## config.mk

```make
export PLATFORM = ihp-sg13g2
export DESIGN_NAME = imem_loader_flat
export DESIGN_NICKNAME = d
export VERILOG_FILES = /design/src/rtl/imem_loader_pkg.sv /design/src/rtl/imem_loader_if.sv /design/src/rtl/imem_loader_word_assembler.sv /design/src/rtl/imem_loader.sv /design/src/flat_wrapper.sv
export SDC_FILE = /design/constraint.sdc
export NUM_CORES = 1
export LEC_CHECK = 0
export BUFFER_PORTS_ARGS = -buffer_cell sg13g2_buf_4
export CORE_UTILIZATION = 52
export DETAILED_ROUTE_END_ITERATION = 12
export PLACE_DENSITY = 0.83
export SLEW_MARGIN = 20
export SYNTH_ARGS = -nofsm -noshare
export SYNTH_HDL_FRONTEND = slang
export SYNTH_SLANG_ARGS = --single-unit
export TNS_END_PERCENT = 50
```

## constraint.sdc

```tcl
create_clock -name clk -period 1.4 [get_ports clk]
set_input_delay 0.14 -clock clk [delete_from_list [all_inputs] [get_ports clk]]
set_output_delay 0.14 -clock clk [all_outputs]
set_load 0.005 [all_outputs]
```

## src/rtl/imem_loader_pkg.sv

```systemverilog
// Shared types and frame constants for the instruction-memory loader.
// Latency: n/a (types and helpers only).
// Backpressure: n/a.
package imem_loader_pkg;

    localparam int BYTE_W         = 8;
    localparam int WORD_W         = 32;
    localparam int LEN_BYTES      = 2;
    localparam int BYTES_PER_WORD = 4;
    localparam int LEN_W          = LEN_BYTES * BYTE_W;

    typedef enum logic [2:0] {
        ST_IDLE,
        ST_LEN_LO,
        ST_LEN_HI,
        ST_DATA,
        ST_WRITE,
        ST_CHECK,
        ST_DONE,
        ST_ERR
    } state_t;

    typedef struct packed {
        logic busy;
        logic done;
        logic error;
        logic cpu_hold;
    } status_t;

    // Byte address of word idx; idx is a word count, so shift by log2(BYTES_PER_WORD).
    function automatic logic [WORD_W-1:0] word_addr(input logic [WORD_W-1:0] base,
                                                     input logic [LEN_W-1:0]  idx);
        return base + {{(WORD_W-LEN_W-2){1'b0}}, idx, 2'b00};
    endfunction

endpackage

```

## src/rtl/imem_loader_if.sv

```systemverilog
// Host byte stream, instruction-memory write port and loader status, bundled.
// Latency: n/a (wiring only).
// Backpressure: in_byte_valid held by host until out_byte_ready.
interface imem_loader_if;
    import imem_loader_pkg::*;

    logic                in_start;
    logic                in_byte_valid;
    logic [BYTE_W-1:0]   in_byte;
    logic                out_byte_ready;
    logic                out_we;
    logic [WORD_W-1:0]   out_addr;
    logic [WORD_W-1:0]   out_wdata;
    logic                out_cpu_hold;
    logic                out_busy;
    logic                out_done;
    logic                out_error;

    modport master (
        output in_start, in_byte_valid, in_byte,
        input  out_byte_ready, out_we, out_addr, out_wdata,
               out_cpu_hold, out_busy, out_done, out_error
    );

    modport slave (
        input  in_start, in_byte_valid, in_byte,
        output out_byte_ready, out_we, out_addr, out_wdata,
               out_cpu_hold, out_busy, out_done, out_error
    );

endinterface

```

## src/rtl/imem_loader_word_assembler.sv

```systemverilog
// Packs little-endian bytes into a word; first byte lands in word[7:0].
// Latency: combinational; word/word_full valid in the cycle the last byte is pushed.
// Backpressure: none, pushes are gated by the owner.
module imem_loader_word_assembler
    import imem_loader_pkg::*;
(
    input  logic              clk,
    input  logic              reset,
    input  logic              clr,
    input  logic              push,
    input  logic [BYTE_W-1:0] byte_dat,
    output logic [WORD_W-1:0] word,
    output logic              word_full
);

    localparam int CNT_W = $clog2(BYTES_PER_WORD);
    localparam int SR_W  = WORD_W - BYTE_W;

    logic [CNT_W-1:0] cnt_q;
    logic [SR_W-1:0]  sr_q;

    always_ff @(posedge clk or negedge reset) begin
        if (!reset) begin
            cnt_q <= '0;
            sr_q  <= '0;
        end else if (clr) begin
            cnt_q <= '0;
            sr_q  <= '0;
        end else if (push) begin
            cnt_q <= cnt_q + CNT_W'(1);
            sr_q  <= {byte_dat, sr_q[SR_W-1:BYTE_W]};
        end
    end

    // The completing byte is folded in combinationally so the owner can capture the word on that transfer.
    assign word      = {byte_dat, sr_q};
    assign word_full = push && (cnt_q == CNT_W'(BYTES_PER_WORD - 1));

endmodule

```

## src/rtl/imem_loader.sv

```systemverilog
// Receives a length/data/checksum byte frame and writes it into instruction memory, holding the CPU meanwhile.
// Latency: write strobe one cycle after the 4th byte of a word; at least 5 cycles per word.
// Backpressure: out_byte_ready low in IDLE/WRITE/DONE/ERR; host holds its byte until accepted.
module imem_loader
    import imem_loader_pkg::*;
#(
    parameter logic [WORD_W-1:0] BASE_ADDR = 32'd0,
    parameter int                MAX_WORDS = 256
)
(
    input  logic         clk,
    input  logic         reset,
    imem_loader_if.slave bus
);

    localparam logic [LEN_W:0] MAX_W = (LEN_W+1)'(MAX_WORDS);

    state_t            state_q, state_d;
    status_t           stat_q;
    logic [BYTE_W-1:0] len_lo_q;
    logic [BYTE_W-1:0] csum_q;
    logic [LEN_W-1:0]  len_q;
    logic [LEN_W-1:0]  word_idx_q;
    logic [WORD_W-1:0] addr_q;
    logic [WORD_W-1:0] wdata_q;

    logic [LEN_W-1:0]  len_d;
    logic              byte_rdy;
    logic              xfer;
    logic              start_acc;
    logic              write_en;
    logic              asm_push;
    logic              asm_full;
    logic [WORD_W-1:0] asm_word;
    logic              last_word;

    assign byte_rdy  = state_q inside {ST_LEN_LO, ST_LEN_HI, ST_DATA, ST_CHECK};
    assign xfer      = bus.in_byte_valid && byte_rdy;
    assign len_d     = {bus.in_byte, len_lo_q};
    assign asm_push  = xfer && (state_q == ST_DATA);
    assign last_word = (word_idx_q + LEN_W'(1)) == len_q;

    imem_loader_word_assembler u_asm (
        .clk       (clk),
        .reset     (reset),
        .clr       (start_acc),
        .push      (asm_push),
        .byte_dat  (bus.in_byte),
        .word      (asm_word),
        .word_full (asm_full)
    );

    always_ff @(posedge clk or negedge reset) begin
        if (!reset) begin
            state_q <= ST_IDLE;
        end else begin
            state_q <= state_d;
        end
    end

    always_comb begin
        state_d   = state_q;
        start_acc = 1'b0;
        write_en  = 1'b0;
        case (state_q)
            ST_IDLE: begin
                if (bus.in_start) begin
                    start_acc = 1'b1;
                    state_d   = ST_LEN_LO;
                end
            end
            ST_LEN_LO: begin
                if (xfer) state_d = ST_LEN_HI;
            end
            ST_LEN_HI: begin
                if (xfer) begin
                    if (len_d == '0)
                        state_d = ST_CHECK;
                    else if ({1'b0, len_d} > MAX_W)
                        state_d = ST_ERR;
                    else
                        state_d = ST_DATA;
                end
            end
            ST_DATA: begin
                if (asm_full) state_d = ST_WRITE;
            end
            ST_WRITE: begin
                write_en = 1'b1;
                state_d  = last_word ? ST_CHECK : ST_DATA;
            end
            ST_CHECK: begin
                if (xfer) state_d = (bus.in_byte == csum_q) ? ST_DONE : ST_ERR;
            end
            ST_DONE:  state_d = ST_IDLE;
            ST_ERR:   state_d = ST_IDLE;
            default:  state_d = ST_IDLE;
        endcase
    end

    always_ff @(posedge clk or negedge reset) begin
        if (!reset) begin
            stat_q     <= '0;
            len_lo_q   <= '0;
            len_q      <= '0;
            csum_q     <= '0;
            word_idx_q <= '0;
            addr_q     <= '0;
            wdata_q    <= '0;
        end else begin
            if (start_acc) begin
                stat_q     <= '{busy: 1'b1, done: 1'b0, error: 1'b0, cpu_hold: 1'b1};
                len_lo_q   <= '0;
                len_q      <= '0;
                csum_q     <= '0;
                word_idx_q <= '0;
            end
            // Running XOR excludes the byte being checked: CHECK compares against csum_q before the update.
            if (xfer) csum_q <= csum_q ^ bus.in_byte;
            if (xfer && state_q == ST_LEN_LO) len_lo_q <= bus.in_byte;
            if (xfer && state_q == ST_LEN_HI) len_q <= len_d;
            if (asm_full) begin
                addr_q  <= word_addr(BASE_ADDR, word_idx_q);
                wdata_q <= asm_word;
            end
            if (state_q == ST_WRITE) word_idx_q <= word_idx_q + LEN_W'(1);
            if (state_q == ST_DONE) begin
                stat_q.busy     <= 1'b0;
                stat_q.done     <= 1'b1;
                stat_q.cpu_hold <= 1'b0;
            end
            // A failed image keeps the CPU held so it never executes.
            if (state_q == ST_ERR) begin
                stat_q.busy  <= 1'b0;
                stat_q.error <= 1'b1;
            end
        end
    end

    assign bus.out_byte_ready = byte_rdy;
    assign bus.out_we         = write_en;
    assign bus.out_addr       = addr_q;
    assign bus.out_wdata      = wdata_q;
    assign bus.out_busy       = stat_q.busy;
    assign bus.out_done       = stat_q.done;
    assign bus.out_error      = stat_q.error;
    assign bus.out_cpu_hold   = stat_q.cpu_hold;

    a_we_pulse: assert property (@(posedge clk) disable iff (!reset) bus.out_we |=> !bus.out_we);
    a_we_align: assert property (@(posedge clk) disable iff (!reset) bus.out_we |-> (bus.out_addr[1:0] == 2'b00));

endmodule

```

## src/flat_wrapper.sv

```systemverilog
// flat-port wrapper written by rule: the top's interface ports become plain ports
module imem_loader_flat import imem_loader_pkg::*;
#(
    parameter logic [WORD_W-1:0] BASE_ADDR = 32'd0,
    parameter int                MAX_WORDS = 256
)
  (clk, reset, bus_in_start, bus_in_byte_valid, bus_in_byte, bus_out_byte_ready, bus_out_we, bus_out_addr, bus_out_wdata, bus_out_cpu_hold, bus_out_busy, bus_out_done, bus_out_error);
  imem_loader_if bus_i ();
  input  logic clk;
  input  logic reset;
  input wire logic [$bits(bus_i.in_start)-1:0] bus_in_start;
  input wire logic [$bits(bus_i.in_byte_valid)-1:0] bus_in_byte_valid;
  input wire logic [$bits(bus_i.in_byte)-1:0] bus_in_byte;
  output wire logic [$bits(bus_i.out_byte_ready)-1:0] bus_out_byte_ready;
  output wire logic [$bits(bus_i.out_we)-1:0] bus_out_we;
  output wire logic [$bits(bus_i.out_addr)-1:0] bus_out_addr;
  output wire logic [$bits(bus_i.out_wdata)-1:0] bus_out_wdata;
  output wire logic [$bits(bus_i.out_cpu_hold)-1:0] bus_out_cpu_hold;
  output wire logic [$bits(bus_i.out_busy)-1:0] bus_out_busy;
  output wire logic [$bits(bus_i.out_done)-1:0] bus_out_done;
  output wire logic [$bits(bus_i.out_error)-1:0] bus_out_error;
  assign bus_i.in_start = bus_in_start;
  assign bus_i.in_byte_valid = bus_in_byte_valid;
  assign bus_i.in_byte = bus_in_byte;
  assign bus_out_byte_ready = bus_i.out_byte_ready;
  assign bus_out_we = bus_i.out_we;
  assign bus_out_addr = bus_i.out_addr;
  assign bus_out_wdata = bus_i.out_wdata;
  assign bus_out_cpu_hold = bus_i.out_cpu_hold;
  assign bus_out_busy = bus_i.out_busy;
  assign bus_out_done = bus_i.out_done;
  assign bus_out_error = bus_i.out_error;
  imem_loader #(.BASE_ADDR(BASE_ADDR), .MAX_WORDS(MAX_WORDS)) u_core (.clk(clk), .reset(reset), .bus(bus_i));
endmodule
```

==> out/qor.txt, run 1 <==
run status: finished, violations left
violated checks: fanout limit
WHS Endpoint: u_core.u_asm.sr_q[19]
largest area contributor in the netlist: dfrbpq_1
routed vias: 5225
Residual DRC: 0
crit path cell chain: dlygate4sd3_1 > buf_4 > nor4_2 > nand2_1 > or3_1 > a221oi_1 > and4_1 > a22oi_1
startpoint types: input pin
count of input and output buffers: 65
I/O pin count: 82
Layout Cells excl Fill: 780
sequential share of power: 49.2%
DR WL/cell: 29.7 um
area used by multi-input combinational logic: 3950 um^2
Worst Hold Launch: bus_in_byte[3]
Comb pwr share: 19.3%
Worst EP required: 1.64 ns
most frequent cells after synthesis: dfrbpq_1 (129), inv_1 (63), o21ai_1 (56), a22oi_1 (53), mux2_1 (45)
final setup vio count: 0
worst reg2reg path depth: 7
number of max-cap violations: 0
number of global-route vias before repair: 5201
Sw Share: 22.9%
register area: 6330 um^2
cell total after placement: 718
chip width: 182 um
switching component of the power: 3.45 mW
Max Root-Sink Buffers: 3
slowest CP cell: dlygate4sd3_1
H-tree levels: 5
total gr overflow: 0
worst-skew pair later-pin latency: 0.37 ns
largest family of logic cells by synthesized area: simple AND/OR/NAND/NOR gates
max-fanout violation count: 1
fin. max-slew vios: 0
CORE AREA: 21000 um^2
Iteration-0 DRC Markers: 460
clock group share of total power: 31.5%
cell family with the largest share of critical-path delay: simple AND/OR/NAND/NOR gates
most frequent cell after synthesis: dfrbpq_1
Stages on worst setup path: 8
Area Overhead vs Synth: 25.3%
gr usage total: 9.41%
CP Capture Type: register
Hold/Removal Path Class: input pin to register
Initial Util: 53.2%
Tap Count: 0
total power: 15.1 mW
top-area cell type share of the netlist area: 56.5%
Synth Register Bits: 129
RePlAce Congestion: 0.544
HPWL Detailed: 16000 um
fin crit period: 1.35 ns
mux cell area share after synthesis: 7.30%
Final Util: 66.7%
CTS Buf Count: 49
r2r endpoint: u_core.csum_q[4]
CTS root buffer: buf_8
CP Buf/Inv Count: 2
share of post-route cells with drive strength above 1: 19.0%
Fin. Hold Viols: 0
setup TNS: 0 ns
clock sinks: 129
crit-path max cell delay: 0.37 ns
Synth warnings: 1
post-synth design cell area: 11200 um^2
max_slew headroom: 87.2%
syn_area_per_cell: 18.2 um^2
Die Span Y: 182 um
die area: 33000 um^2
largest cells by area after synthesis: dfrbpq_1 (56%), mux2_1 (7.3%), a22oi_1 (5.1%)
first-pass detailed-route iteration total: 5
internal power: 11.6 mW
period utilization: 96.4%
Fillers: 894
critical path data arrival time: 1.58 ns
Setup Skew: 0.00896 ns
Fmax: 741 MHz
Inserted Diodes: 0
largest net degree at the start of global routing: 17
post-synthesis sequential area ratio: 56.5%
Layout Nets: 793
Worst-path clk slew: 0.02 ns
P per Cell Area: 1070 nW/um^2
Cells after Synth: 616
global-route wire length before repair: 36000 um
Worst-Margin Slew: 0.322 ns
R2R Setup Slk: 0.05 ns
area share of xor/xnor cells in the synthesized design: 2.60%
P_leak: 567 nW
CTS tree: done
final antenna-violating net count: 0
row count: 38
maximum VDD drop: 14500 uV
Netlist cell types: 35
Simple-Gate Fraction of Synth Area: 13.1%
area fraction in compound gates after synthesis: 12.0%
largest fanout on the critical path: 8
Synth Flop Type: dfrbpq_1
via density per instance: 6.70
WHS Path Cells: 3
launching point of the worst reg2reg path: u_core.state_q[0]
total routed wirelength: 23200 um
worst setup path category: input pin to register
initial antenna violation count: 0
## cells in the final DEF (no fill, tap or decap), types with 2 or more instances in the layout
master,Yosys,final
o21ai_1,56,56
nor4_1,6,5
dlygate4sd3_1,0,6
a22oi_1,53,53
nand2_2,1,3
nand2b_1,10,10
and2_1,3,3
buf_1,41,76
dfrbpq_1,129,125
nand4_1,9,9
and4_1,7,7
or3_1,4,4
nor2b_1,5,4
mux2_1,45,45
xnor2_1,6,6
buf_16,0,16
buf_2,17,13
a21oi_1,17,17
a21o_1,5,5
xor2_1,14,14
nor2_1,35,34
nand3b_1,7,7
nand3_1,14,14
nor2_2,1,2
buf_4,3,69
inv_2,1,2
or4_1,3,3
dfrbpq_2,0,4
nor4_2,2,3
buf_8,4,33
inv_1,63,63
nand2_1,35,33
a221oi_1,3,3
nor3_1,13,13
tielo,1,16
## how the worst max path moves through the flow
stage	start	end
finish	bus_in_byte[1]	u_core.state_q[1]
global route	u_core.state_q[0]	u_core.state_q[1]
CTS	u_core.word_idx_q[1]	u_core.state_q[2]
detailed placement	u_core.word_idx_q[1]	u_core.state_q[2]
global placement	u_core.word_idx_q[2]	u_core.state_q[2]
floorplan	u_core.word_idx_q[2]	u_core.state_q[2]
## power groups by stage
stage,sequential [mW],combinational [mW],clock [mW]
after floorplan,7.18,1.68,0
after global placement,7.37,2.58,0
after detailed placement,7.41,2.74,0
after CTS,7.40,2.84,4.75
after global routing,7.51,3.20,4.96
final,7.41,2.91,4.74
## sequential cells by signal (all words and copies together) (netlist names)
signal and flops:
u_core.bus.out_error 1, u_core.bus.out_busy 1, u_core.bus.out_addr 16, u_core.bus.out_cpu_hold 1, u_core.bus.out_wdata 32, u_core.word_idx_q 16, u_core.bus.out_done 1, u_core.csum_q 8
u_core.u_asm.sr_q 24, u_core.u_asm.cnt_q 2, u_core.len_q 16, u_core.state_q 3, u_core.len_lo_q 8
## cell families (layout without fill, tap and decap cells)
logic type / count (synthesis) / count (layout)
muxes: 45 / 45
AOI/OAI and AO/OA: 134 / 134
other: 1 / 16
DFF: 129 / 129
buffers and inverters: 129 / 278
and+or+nand+nor: 158 / 158
xor gates and xnor gates: 20 / 20
## area by class of cell
| type | instances | share of cell area, % |
|---|---|---|
| timing repair buffer | 164 | 12.6 |
| clock inverter | 1 | 0.0388 |
| clock buffer | 49 | 10.7 |
| tie | 16 | 0.828 |
| sequential | 129 | 45.1 |
| inverter | 64 | 2.51 |
| multi-input combinational | 357 | 28.1 |
## tightest hold or removal path, stage by stage
cell and delay [ns]:
buf_4 0.09, a22oi_1 0.08, inv_1 0.03
## routing by layer
| metal | vias to the layer above | GRT usage, % | wire, um |
|---|---|---|---|
| Metal5 | - | 0 | 0 |
| Metal1 | 2517 | - | - |
| Metal2 | 2469 | 25.3 | 12500 |
| Metal4 | 0 | 0.340 | 1280 |
| Metal3 | 239 | 13.4 | 9430 |
## through the flow
stage	hold slack, ns	instance area [um^2]	worst slack (ns)
detailed placement	0.286	12300	0.0392
CTS	0.00110	13900	-0.00232
global route	0.00958	14000	-0.0200
global placement	0.277	12300	0.104
finish	0.0255	14000	0.0507
floorplan	0.237	11300	0.0715
## repair_timing
action | CTS | global route
setup endpoints to repair | 2 | 62
pin swaps | 0 | 9
hold endpoints to repair | 4 | 2
gates resized for setup | 3 | 17
hold buffers | 4 | 2
setup buffers | 0 | 6
Power figures use the tool's default switching activity.
==> run 2: changes to the inputs <==
CORE_UTILIZATION = 45   (was 52)
PLACE_DENSITY = 0.74   (was 0.83)
==> out/qor.txt, run 2 (synthesis gave the netlist of run 1 again) <==
Worst-path clk slew: 0.02 ns (about the same)
clock sinks: 129 (unchanged)
DR WL/cell: 28.4 um (-4.4%)
max_slew headroom: 87.1% (-0.12 points)
total gr overflow: 0 (unchanged)
Layout Nets: 789 (-0.50%)
critical path data arrival time: 1.61 ns (+0.03 ns)
post-route design area: 14000 um^2 (-0.43%)
crit-path max cell delay: 0.22 ns (-0.15 ns)
CTS root buffer: buf_8
most frequent cells in the layout: dfrbpq_1 (127), buf_1 (74), buf_4 (70)
final setup vio count: 0 (unchanged)
Tap Count: 0 (unchanged)
I/O pin count: 82 (unchanged)
Area Overhead vs Synth: 24.8%
routed vias: 5051 (-3.3%)
Most common cell on crit path: nand4_1
gr usage total: 8.11% (-1.3 points)
Hold/Removal Path Class: input pin to asynchronous set/reset pin
number of max-cap violations: 0 (unchanged)
initial antenna violation count: 0 (unchanged)
Iteration-0 DRC Markers: 288 (-37%)
largest net degree at the start of global routing: 17 (unchanged)
Residual DRC: 0 (unchanged)
r2r endpoint: u_core.state_q[2]
H-tree levels: 5 (unchanged)
row count: 41 (+7.9%)
share of post-route cells with drive strength above 1: 18.8% (-0.16 points)
maximum VDD drop: 8770 uV (-40%)
Fmax: 734 MHz (-1.0%)
Initial Util: 46.0% (-7.2 points)
cell total after placement: 720 (+0.28%)
cell family with the largest share of critical-path delay: simple AND/OR/NAND/NOR gates
chip width: 193 um (+6.1%)
final worst slack: 0.0367 ns (-0.0139 ns)
period utilization: 97.4% (+1.0 points)
CORE AREA: 24300 um^2 (+16%)
CTS Buf Count: 49 (unchanged)
die area: 37100 um^2 (+12%)
final antenna-violating net count: 0 (unchanged)
launching point of the worst reg2reg path: u_core.word_idx_q[5]
Area after DPL: 12300 um^2 (+0.21%)
fin crit period: 1.36 ns (+0.0139 ns)
max-fanout violation count: 1 (unchanged)
Setup Skew: 0.00812 ns (-0.000833 ns)
slowest CP cell: dfrbpq_2
total routed wirelength: 22000 um (-4.9%)
startpoint types: register
HPWL Detailed: 16200 um (+1.3%)
RSZ-0062 raised after global routing: true
Fin. Hold Viols: 0 (unchanged)
Max Root-Sink Buffers: 3 (unchanged)
global-route wire length before repair: 35000 um (-2.7%)
number of global-route vias before repair: 5112 (-1.7%)
Final Util: 57.4% (-9.3 points)
CP Capture Type: register
via density per instance: 6.51 (-2.8%)
violated checks: fanout limit
run status: finished, violations left
commonest non-fill, non-tap cell in the layout: dfrbpq_1
crit path cell chain: nand3_1 > nor4_2 > buf_2 > nand4_1 > nand4_1 > and4_1 > a21o_1
Layout Cells excl Fill: 776 (-0.51%)
Worst-Margin Slew: 0.325 ns (+0.00300 ns)
CP Buf/Inv Count: 1 (-1)
Fillers: 1230 (+38%)
first-pass detailed-route iteration total: 5 (unchanged)
P_leak: 763 nW (+35%)
CTS tree: done
Die Span Y: 193 um (+6.1%)
worst setup path category: register to register
count of input and output buffers: 65 (unchanged)
Inserted Diodes: 0 (unchanged)
worst-skew pair later-pin latency: 0.37 ns (about the same)
RePlAce Congestion: 0.530 (-2.5%)
largest fanout on the critical path: 7 (-1)
max reg flops: 32 (unchanged)
worst reg2reg path depth: 7 (unchanged)
R2R Setup Slk: 0.04 ns (about the same)
P per Cell Area: 1070 nW/um^2 (-0.50%)
fin. max-slew vios: 0 (unchanged)
Worst EP required: 1.65 ns (about the same)
DP Worst Slack: 0.00177 ns (-0.0374 ns)
-- run 2: cell count changes in the layout (fill, tap and decap cells not counted), moves of 2 or more --
cell           before  now
dlygate4sd3_1       6    3
buf_1              76   74
dfrbpq_1          125  127
dfrbpq_2            4    2
-- run 2: power breakdown --
part	switching, mW	internal (mW)
Clock	1.36	3.38
Combinational	1.36	1.44
Sequential	0.615	6.77
-- run 2: worst max-delay path by stage --
stage | from | to | slack, ns | cells after the start
floorplan | u_core.word_idx_q[2] | u_core.state_q[2] | 0.07 | 8
global placement | u_core.word_idx_q[2] | u_core.state_q[2] | 0.10 | 7
detailed placement | u_core.word_idx_q[1] | u_core.state_q[2] | 0.002 | 7
CTS | u_core.state_q[2] | bus_out_we | 0.002 | 5
global route | u_core.word_idx_q[5] | u_core.state_q[2] | -0.03 | 7
finish | u_core.word_idx_q[5] | u_core.state_q[2] | 0.04 | 7
-- run 2: per-layer routing --
layer   vias to the layer above  wire length (um)  track usage, %
Metal5                        -                 4               0
Metal4                        2               880           0.132
Metal3                      184              9490            12.7
Metal2                     2343             11700            20.4
Metal1                     2522                 -               -
-- run 2: final cells by class --
type                            instances  area (um^2)  area share [%]
Sequential cell                       129         6320            45.3
Multi-Input combinational cell        357         3940            28.2
Timing Repair Buffer                  160         1720            12.3
Clock buffer                           49         1500            10.8
Inverter                               64          352            2.52
Tie cell                               16          116           0.832
Clock inverter                          1         5.44          0.0390
-- run 2: per-stage QoR --
stage | total power, mW | setup TNS, ns | hold slack (ns)
6_report | 14.9 | 0 | 0.0107
5_1_grt | 15.6 | -0.0396 | 0.00331
4_1_cts | 14.9 | 0 | 0.00178
3_5_place_dp | 10.1 | 0 | 0.280
3_3_place_gp | 9.99 | 0 | 0.276
2_1_floorplan | 8.86 | 0 | 0.237
-- run 2: what timing repair did --
action / 4_1_cts / 5_1_grt
hold buffers: 3 / 0
hold endpoints to repair: 5 / 0
pin swaps: 0 / 8
setup buffers: 0 / 3
gates resized for setup: 4 / 13
endpoints found under the setup margin: 2 / 64
